`config.mk`:
```
export PLATFORM = ihp-sg13g2
export DESIGN_NAME = gray_decoder
export DESIGN_NICKNAME = d
export VERILOG_FILES = /design/src/rtl/gray_decoder.sv
export SDC_FILE = /design/constraint.sdc
export NUM_CORES = 1
export LEC_CHECK = 0
export ABC_AREA = 1
export BUFFER_PORTS_ARGS = -buffer_cell sg13g2_buf_2
export CORE_MARGIN = 22
export CORE_UTILIZATION = 40
export CTS_CLUSTER_DIAMETER = 30
export CTS_CLUSTER_SIZE = 5
export DETAILED_ROUTE_END_ITERATION = 8
export PLACE_DENSITY = 0.69
export SLEW_MARGIN = 10
export SYNTH_ARGS = -nofsm -noshare
export SYNTH_HDL_FRONTEND = slang
export SYNTH_SLANG_ARGS = --single-unit
```
`constraint.sdc`:
```
create_clock -name Clk -period 2.5 [get_ports Clk]
set_input_delay 0.5 -clock Clk [delete_from_list [all_inputs] [get_ports Clk]]
set_output_delay 0.5 -clock Clk [all_outputs]
set_load 0.01 [all_outputs]
```
`src/rtl/gray_decoder.sv`:
```
// Receive-side Gray-code decoder: converts sampled Gray counts to binary, checks
// that each accepted sample is a single forward step, and reports steps, wraps and faults.
module gray_decoder #(
    parameter int WIDTH = 3,
    parameter int ERRW  = 8
) (
    input  logic             Clk,
    input  logic             Reset,
    input  logic             Valid,
    input  logic [WIDTH-1:0] Gray_In,
    output logic [WIDTH-1:0] Binary,
    output logic             Step,
    output logic             Wrap,
    output logic             Step_Err,
    output logic             Overflow,
    output logic             Locked,
    output logic [ERRW-1:0]  Err_Count
);

    typedef enum logic [1:0] {
        ST_IDLE  = 2'd0,
        ST_TRACK = 2'd1,
        ST_FAULT = 2'd2
    } state_t;

    localparam logic [WIDTH-1:0] ONE_STEP = WIDTH'(1);

    function automatic logic [WIDTH-1:0] gray_to_bin(input logic [WIDTH-1:0] g);
        logic [WIDTH-1:0] b;
        b[WIDTH-1] = g[WIDTH-1];
        for (int i = WIDTH - 2; i >= 0; i--) begin
            b[i] = b[i+1] ^ g[i];
        end
        return b;
    endfunction

    state_t           state_r;
    logic [WIDTH-1:0] ref_r;
    logic [WIDTH-1:0] bin_s;
    logic [WIDTH-1:0] delta_s;
    logic             ref_max_s;
    logic             err_max_s;

    // Decode the incoming sample and measure its distance from the reference.
    always_comb begin
        bin_s     = gray_to_bin(Gray_In);
        delta_s   = bin_s - ref_r;
        ref_max_s = &ref_r;
        err_max_s = &Err_Count;
    end

    // Tracking state machine with all outputs registered; pulses default low each cycle.
    always_ff @(posedge Clk) begin
        if (!Reset) begin
            state_r   <= ST_IDLE;
            ref_r     <= {WIDTH{1'b0}};
            Binary    <= {WIDTH{1'b0}};
            Step      <= 1'b0;
            Wrap      <= 1'b0;
            Step_Err  <= 1'b0;
            Overflow  <= 1'b0;
            Locked    <= 1'b0;
            Err_Count <= {ERRW{1'b0}};
        end else begin
            Step     <= 1'b0;
            Wrap     <= 1'b0;
            Step_Err <= 1'b0;
            if (Valid) begin
                case (state_r)
                    ST_IDLE, ST_FAULT: begin
                        // Anchor / resynchronise: take the sample without checking it.
                        ref_r   <= bin_s;
                        Binary  <= bin_s;
                        state_r <= ST_TRACK;
                        Locked  <= 1'b1;
                    end
                    ST_TRACK: begin
                        if (delta_s == {WIDTH{1'b0}}) begin
                            state_r <= ST_TRACK;
                        end else if (delta_s == ONE_STEP) begin
                            ref_r  <= bin_s;
                            Binary <= bin_s;
                            Step   <= 1'b1;
                            if (ref_max_s) begin
                                Wrap     <= 1'b1;
                                Overflow <= 1'b1;
                            end else begin
                                Wrap <= 1'b0;
                            end
                        end else begin
                            // Reference is kept; the next sample re-anchors from FAULT.
                            Binary   <= bin_s;
                            Step_Err <= 1'b1;
                            state_r  <= ST_FAULT;
                            Locked   <= 1'b0;
                            if (!err_max_s) begin
                                Err_Count <= Err_Count + ERRW'(1);
                            end else begin
                                Err_Count <= Err_Count;
                            end
                        end
                    end
                    default: begin
                        state_r <= ST_IDLE;
                        Locked  <= 1'b0;
                    end
                endcase
            end else begin
                state_r <= state_r;
            end
        end
    end

endmodule

```
==> results.py, run 1 <==
metrics = {
    "clocking": {
        "ctsRootBufferMaster": "buf_4",
        "cts_resized": 0,
        "cts_tree": "built",
        "postCtsSetupBuffers": 0,
        "clock_latency_ps": 190,
        "cts.path.max_buffers": 2,
        "numCtsBuffers": 5,
        "holdBufCountCts": 0,
        "cts.sinks": 21,
        "path_clk_slew_ps": 40,
        "ctsHtreeMaxLevel": 2,
    },
    "synth": {
        "synth.distinct_cells": 19,
        "synth.top_cell.area_share_pct": 47.8,
        "ys_seq_area_share_pct": 47.8,
        "synth_cells": 158,
        "synth_largest_area_cell": "dfrbpq_1",
        "synth_area_per_cell_um2": 13.6,
        "synth_area_um2": 2150,
        "ys_top_cells_by_area": "dfrbpq_1 48%, nor2_1 11%, nand2_1 9.8%, nand3_1 5.5%, inv_1 4.3%",
        "yosys_warnings": 1,
        "synth-seq-cells": 21,
    },
    "grt": {
        "grt_max_degree": 9,
        "grt_pass1_vias": 1072,
        "grt_overflow": 0,
        "grt_use_total_pct": 4.00,
        "grt_pass1_wl_um": 6040,
        "antenna_found_initial": 0,
    },
    "setup_path": {
        "worst_ep_arrival_time_ps": 1770,
        "regToRegEndpoint": "ref_r[2]",
        "required_ps": 2570,
        "r2r-start": "ref_r[1]",
        "worstSetupPathType": "input pin to flop",
        "critPathMaxFanout": 6,
        "crit_start": "Gray_In[2]",
        "critPathCapture": "ref_r[2]",
        "end_kind": "flop",
        "reg2reg_depth": 14,
        "startpoint_type": "input pin",
        "rrSetupSlack_ps": 1030,
    },
    "timing": {
        "drv_fanout": 0,
        "max_freq_mhz": 589,
        "slew_violations": 0,
        "layout_min_cycle_time_ps": 1700,
        "tightest_slew_ps": 279,
        "whs_ps": 291,
        "setup-violations-final": 0,
        "period_share_pct": 67.9,
        "slew_headroom_pct": 88.9,
        "grt_setup_unrepaired": "false",
        "clock_skew_ps": 2.48,
        "fin_setup_tns_ps": 0,
        "hold_viol_final": 0,
    },
    "placement": {
        "place_area_um2": 2480,
        "gp_congestion": 0.486,
        "io_buffers": 21,
        "hpwl_um": 2860,
    },
    "final_layout": {
        "antennaDiodeCount": 0,
        "final_common_cell": "nor2_1",
        "design_area_um2": 2570,
        "final_layout_size_suffix_gt1_share_pct": 18.2,
        "synthToLayoutAreaGrowth_pct": 19.3,
        "mostFrequentLayoutCells": "33 x nor2_1, 29 x nand2_1, 21 x dfrbpq_1, 21 x tiehi, 21 x buf_2",
        "fin_nets": 214,
    },
    "floorplanning": {
        "nWellTaps": 0,
        "fp-row-count": 19,
        "dieHeight_um": 117,
        "coreArea_um2": 5240,
        "start_util_pct": 41.0,
        "die_x_um": 117,
        "dieArea_um2": 13800,
        "io_pins": 22,
    },
    "min_path": {
        "min_path_type": "flop to flop",
    },
    "drt": {
        "dr.pass1.iters": 4,
        "wl_per_cell_um": 16.7,
        "drc": 0,
        "drt-initial-drc-count": 27,
        "drt_wl_total_um": 3490,
        "ant_nets": 0,
        "vias_per_cell": 4.91,
        "vias": 1027,
    },
    "outcome": {
        "status": "finished clean",
    },
    "power_and_ir_drop": {
        "leakagePower_nw": 174,
        "powerDensity_nw_per_um2": 280,
        "vdd_ir_drop_max_uv": 2240,
    },
    "flow_run": {
        "maxCapViolCount": 0,
    },
}
layout make-up:
cell class	count	area, µm²
clock buffer	5	72.6
clock inverter	3	16.3
fill	328	2670
inverter	21	122
multi-input combinational	113	954
sequential	21	1030
tie	21	152
timing repair buffer	25	220
cell usage after synthesis:
cell type	n
nand3_1	13
nor3_1	2
nor2_1	33
buf_4	1
nor2_2	2
nor3_2	1
nand2_2	5
nand2_1	29
nand4_1	3
inv_1	17
inv_2	4
nor2b_1	2
a21oi_1	8
buf_8	1
nand2b_1	3
o21ai_1	9
tiehi	1
dfrbpq_1	21
xnor2_1	3
per-layer routing:
metal / up-vias / global-route usage [%] / wire length (µm)
Metal1: 595 / - / -
Metal2: 422 / 10.2 / 1910
Metal3: 10 / 6.30 / 1540
Metal4: 0 / 0 / 41
Metal5: - / 0 / 0
stage by stage:
stage | setup WS, ps | std cells | util, % | power, mW
floorplan | 936 | 178 | - | 0.548
global placement | 636 | 201 | 47.3 | 0.569
detailed placement | 597 | 201 | 47.3 | 0.569
CTS | 812 | 209 | 49.0 | 0.726
global route | 604 | 209 | 49.0 | 0.756
finish | 802 | 209 | 49.0 | 0.719
critical path: stages:
cell and delay [ps]:
buf_2 90, inv_2 40, nand2_1 40, nand3_1 150, nand2_1 90, inv_2 50
nand2_2 50, nand2_1 70, nand2_1 50, nand3_1 180, nand2_2 90, buf_1 150
inv_2 50, nor2_2 70, nor2_1 50, nor2_1 50
how the worst min path moves through the flow:
stage	from	end	slack [ps]	cells after the start
final	Binary[2]	Binary[2]	290	2
after global routing	Binary[2]	Binary[2]	320	2
after CTS	Binary[2]	Binary[2]	300	2
after detailed placement	Binary[2]	Binary[2]	280	2
after global placement	Binary[2]	Binary[2]	280	2
after floorplan	state_r[1]	state_r[1]	280	2
sequential cells by signal, summed over array words and instances (netlist names):
name and flops:
Step_Err 1, Binary 3, Locked 1, Step 1
state_r 2, ref_r 3, Err_Count 8, Overflow 1
Wrap 1
kinds of logic after synthesis:
logic type                Yosys count  share of synthesized area, %
and+or+nand+nor                    93                          35.2
buffers and inverters              23                          7.43
DFF                                21                          47.8
AOI/OAI and AO/OA                  17                          7.17
xor gates and xnor gates            3                          2.03
other                               1                         0.338
report_power, final:
part,switching (mW),internal [mW],total (mW)
Combinational,0.0575,0.0288,0.0863
Clock,0.0779,0.0773,0.155
Sequential,0.00607,0.471,0.477
Total,0.141,0.577,0.719
(Power assumes the default switching activity.)
==> run 2, diff against run 1 <==
Settings changed: ABC_AREA 1 to 0.
Clock period 2.5 ns to 1.66 ns, I/O delays scaled along.
==> results.py, run 2 <==
metrics = {
    "outcome": {
        "status": "finished clean",
    },
    "synth": {
        "ys_top_cells_by_area": "dfrbpq_1 48%, and2_1 6.3%, mux2_1 5.0%, nor2b_1 4.6%, xnor2_1 4.0%",
        "synth_most_common_cell": "dfrbpq_1",
        "synth.distinct_cells": 27,
        "ys_seq_area_share_pct": 47.6,
        "yosys_warnings": 1,
        "synth_area_um2": 2160,
        "ys_top_cells_by_count": "21 x dfrbpq_1, 15 x and2_1, 11 x nor2b_1, 9 x nor2_1, 7 x o21ai_1",
        "synth_area_per_cell_um2": 17.2,
        "synth.top_cell.area_share_pct": 47.6,
        "synthFlopType": "dfrbpq_1",
        "synth_cells": 126,
        "synth_largest_area_cell": "dfrbpq_1",
        "synth-seq-cells": 21,
    },
    "floorplanning": {
        "io_pins": 22,
        "dieArea_um2": 13800,
        "nWellTaps": 0,
        "fp-row-count": 19,
        "coreArea_um2": 5270,
        "start_util_pct": 41.0,
        "dieHeight_um": 118,
        "die_x_um": 118,
    },
    "grt": {
        "grt_overflow": 0,
        "grt_pass1_vias": 1027,
        "grt_max_degree": 9,
        "grt_pass1_wl_um": 6430,
        "grt_use_total_pct": 4.19,
        "antenna_found_initial": 0,
    },
    "drt": {
        "drt_wl_total_um": 4030,
        "drc": 0,
        "dr.pass1.iters": 4,
        "vias": 1046,
        "wl_per_cell_um": 22.0,
        "ant_nets": 0,
        "vias_per_cell": 5.72,
        "drt-initial-drc-count": 77,
    },
    "setup_path": {
        "cpMaxStageDelayCell": "dfrbpq_1",
        "critPathMaxStageDelay_ps": 240,
        "reg2reg_depth": 7,
        "critPathMaxFanout": 4,
        "end_kind": "flop",
        "worstSetupPathType": "flop to flop",
        "startpoint_type": "flop",
        "required_ps": 1730,
        "worst_ep_arrival_time_ps": 1590,
        "worst_path_most_repeated_cell": "mux2_1",
        "path_cells": "xnor2_1 -> mux2_1 -> a221oi_1 -> buf_1 -> nor2b_1 -> o21ai_1 -> mux2_1",
    },
    "power_and_ir_drop": {
        "vdd_ir_drop_max_uv": 6380,
        "leakagePower_nw": 175,
        "p_total_mw": 1.07,
        "powerDensity_nw_per_um2": 410,
    },
    "final_layout": {
        "regMostFlops": "Err_Count",
        "antennaDiodeCount": 0,
        "seq_area_um2": 1030,
        "fin_util_pct": 49.5,
        "final_layout_size_suffix_gt1_share_pct": 15.3,
        "multi_input_area_um2": 1030,
        "design_area_um2": 2610,
        "final_common_cell": "buf_2",
        "largest_reg_flops": 8,
        "nFillCells": 320,
        "fin_nets": 188,
        "mostFrequentLayoutCells": "22 x buf_2, 21 x dfrbpq_1, 21 x tiehi",
        "synthToLayoutAreaGrowth_pct": 20.7,
        "largestRegisters": "Err_Count (8), Binary (3), ref_r (3)",
    },
    "placement": {
        "gp_congestion": 0.507,
        "io_buffers": 21,
        "place_area_um2": 2500,
        "hpwl_um": 3280,
    },
    "clocking": {
        "path_clk_slew_ps": 50,
        "clock_latency_ps": 190,
        "cts.path.max_buffers": 2,
        "cts_tree": "built",
        "ctsRootBufferMaster": "buf_4",
        "holdBufCountCts": 0,
        "cts.sinks": 21,
        "numCtsBuffers": 5,
        "ctsHtreeMaxLevel": 2,
    },
    "timing": {
        "slew_headroom_pct": 89.6,
        "setup-violations-final": 0,
        "whs_ps": 311,
        "max_freq_mhz": 658,
        "slew_violations": 0,
        "hold_viol_final": 0,
        "drv_fanout": 0,
        "layout_min_cycle_time_ps": 1520,
        "period_share_pct": 91.6,
        "grt_setup_unrepaired": "false",
        "clock_skew_ps": 5.86,
        "tightest_slew_ps": 262,
    },
    "flow_run": {
        "maxCapViolCount": 0,
    },
    "min_path": {
        "hold_depth": 2,
        "min_path_type": "input pin to flop",
    },
}
run 2: cell type report:
type | count | share of cell area [%]
Clock inverter | 3 | 0.625
Inverter | 4 | 0.834
Clock buffer | 5 | 2.78
Timing Repair Buffer | 34 | 11.0
Sequential cell | 21 | 39.4
Tie cell | 21 | 5.84
Multi-Input combinational cell | 95 | 39.5
run 2: worst paths after layout:
kind	end	start	slack (ps)
worst max-delay path	ref_r[1]	ref_r[0]	140
worst min-delay path	Err_Count[1]	Reset	310
worst max register to register	ref_r[1]	ref_r[0]	140
worst min register to register	Overflow	Overflow	320
run 2: routing by layer:
metal	up-vias	GRT usage, %	part of all wire, %	wire length [µm]
Metal2	461	11.6	58	2320
Metal4	0	0	2.4	96
Metal5	-	0	0	0
Metal1	548	-	-	-
Metal3	37	5.92	40	1610
run 2: repair_timing:
| action | 4_1_cts | 5_1_grt |
|---|---|---|
| gates resized for setup | 0 | 0 |
| setup buffers | 0 | 3 |
| endpoints found under the setup margin | 0 | 1 |
| endpoints found under the hold margin | 0 | 0 |
run 2: worst max-delay path: cells and delay by family, from the launching register on:
kind            cells  cell delay, ps
flops               1             240
simple gates        1             120
buf+inv             1             130
xor+xnor            1             170
mux                 2             380
compound gates      2             350
run 2: kinds of logic (layout without fill, tap and decap cells):
| logic type | after synthesis | in the layout | share of synthesized area (%) |
|---|---|---|---|
| and+or+nand+nor | 59 | 59 | 25.3 |
| AOI/OAI and AO/OA | 21 | 21 | 10.1 |
| DFF | 21 | 21 | 47.6 |
| buffers and inverters | 9 | 46 | 4.36 |
| muxes | 8 | 8 | 7.72 |
| xor gates and xnor gates | 7 | 7 | 4.70 |
| other | 1 | 21 | 0.336 |
run 2: power breakdown:
part	switching, mW	internal, mW
clock	0.114	0.116
combinational	0.0634	0.0560
sequential	0.0134	0.707
total	0.191	0.880
run 2: stage by stage:
step | worst slack, ps | TNS, ps | instances
floorplan | 167 | 0 | 146
global placement | 87.1 | 0 | 172
detailed placement | -24.6 | -24.6 | 172
global route | 5.58 | 0 | 183
finish | 140 | 0 | 183
CTS | 94.4 | 0 | 180
==> run 3, diff against run 2 <==
Settings changed: ABC_CLOCK_PERIOD_IN_PS from default to 1660, PLACE_DENSITY 0.69 to default, PLACE_DENSITY_LB_ADDON from default to 0.1.
==> results.py, run 3 (synthesis results as in run 2) <==
metrics = {
    "outcome": {
        "status": "finished clean",
    },
    "final_layout": {
        "largest_reg_flops": 8,
        "multi_input_area_um2": 1030,
        "fin_nets": 185,
        "synthToLayoutAreaGrowth_pct": 19.6,
        "largestRegisters": "Err_Count (8), Binary (3), ref_r (3)",
        "antennaDiodeCount": 0,
        "regMostFlops": "Err_Count",
        "seq_area_um2": 1030,
        "design_area_um2": 2590,
        "final_layout_size_suffix_gt1_share_pct": 15.0,
        "mostFrequentLayoutCells": "21 x dfrbpq_1, 21 x tiehi, 21 x buf_2",
        "fin_util_pct": 49.1,
        "nFillCells": 318,
    },
    "setup_path": {
        "required_ps": 1740,
        "end_kind": "flop",
        "reg2reg_depth": 7,
        "startpoint_type": "flop",
        "worst_ep_arrival_time_ps": 1600,
        "critPathMaxFanout": 4,
        "worstSetupPathType": "flop to flop",
    },
    "grt": {
        "antenna_found_initial": 0,
        "grt_use_total_pct": 3.95,
        "grt_pass1_vias": 990,
        "grt_pass1_wl_um": 5940,
        "grt_overflow": 0,
        "grt_max_degree": 9,
    },
    "clocking": {
        "cts_resized": 0,
        "clock_latency_ps": 190,
        "ctsRootBufferMaster": "buf_4",
        "postCtsSetupBuffers": 0,
        "numCtsBuffers": 5,
        "cts.path.max_buffers": 2,
        "ctsHtreeMaxLevel": 2,
        "cts_tree": "built",
        "cts.sinks": 21,
        "holdBufCountCts": 0,
        "path_clk_slew_ps": 40,
    },
    "min_path": {
        "hold_depth": 2,
        "min_path_type": "flop to flop",
    },
    "floorplanning": {
        "die_x_um": 118,
        "nWellTaps": 0,
        "fp-row-count": 19,
        "start_util_pct": 41.0,
        "io_pins": 22,
        "coreArea_um2": 5270,
        "dieHeight_um": 118,
        "dieArea_um2": 13800,
    },
    "drt": {
        "drt_wl_total_um": 3670,
        "wl_metal4_um": 21,
        "drc": 0,
        "dr.pass1.iters": 4,
        "ant_nets": 0,
        "vias_per_cell": 5.27,
        "metal3_length_um": 1610,
        "wl_per_cell_um": 20.4,
        "drt-initial-drc-count": 43,
        "metal2_length_um": 2030,
        "vias": 948,
    },
    "power_and_ir_drop": {
        "leakagePower_nw": 178,
        "vdd_ir_drop_max_uv": 3990,
        "powerDensity_nw_per_um2": 412,
    },
    "placement": {
        "io_buffers": 21,
        "place_area_um2": 2500,
        "post-place-ws_ps": -14.9,
        "hpwl_um": 2890,
        "gp_congestion": 0.513,
    },
    "timing": {
        "slew_violations": 0,
        "grt_setup_unrepaired": "false",
        "fin_ws_ps": 134,
        "clock_skew_ps": 4.39,
        "slew_headroom_pct": 89.1,
        "max_freq_mhz": 655,
        "layout_min_cycle_time_ps": 1530,
        "hold_viol_final": 0,
        "whs_ps": 299,
        "drv_fanout": 0,
        "tightest_slew_ps": 274,
        "setup-violations-final": 0,
        "period_share_pct": 91.9,
    },
    "flow_run": {
        "maxCapViolCount": 0,
    },
}
-- run 3: where the power goes --
part | total [mW] | switching, mW | internal (mW)
clock | 0.230 | 0.114 | 0.116
sequential | 0.721 | 0.0132 | 0.708
combinational | 0.114 | 0.0597 | 0.0547
-- run 3: area by class of cell --
type | count | area share, %
Multi-Input combinational cell | 95 | 39.9
Sequential cell | 21 | 39.8
Timing Repair Buffer | 31 | 10.2
Tie cell | 21 | 5.89
Clock buffer | 5 | 2.81
Inverter | 4 | 0.842
Clock inverter | 3 | 0.631
-- run 3: path summary, 6_finish.rpt --
path / from / to / slack, ps
setup / recovery: ref_r[0] / Overflow / 130
hold / removal: Binary[2] / Binary[2] / 300
setup reg to reg: ref_r[0] / Overflow / 130
hold reg to reg: Binary[2] / Binary[2] / 300
-- run 3: per-layer routing --
metal | track usage, % | up-vias | share of wire, %
Metal1 | - | 541 | -
Metal2 | 9.72 | 399 | 55
Metal3 | 6.46 | 8 | 44
Metal4 | 0 | 0 | 0.57
Metal5 | 0 | - | 0
-- run 3: worst max-delay path, cell delays in order (launching register included) --
cell and delay, ps:
dfrbpq_1 260, xnor2_1 160, mux2_1 210, a221oi_1 200, buf_1 140, nand4_1 190, nor3_1 150, a21o_1 110
-- run 3: through the flow --
| stage | total power [mW] | TNS (ps) | instances |
|---|---|---|---|
| 2_1_floorplan | 0.812 | 0 | 146 |
| 3_3_place_gp | 0.842 | 0 | 172 |
| 3_5_place_dp | 0.843 | -14.9 | 172 |
| 4_1_cts | 1.08 | 0 | 180 |
| 5_1_grt | 1.11 | 0 | 180 |
| 6_report | 1.07 | 0 | 180 |
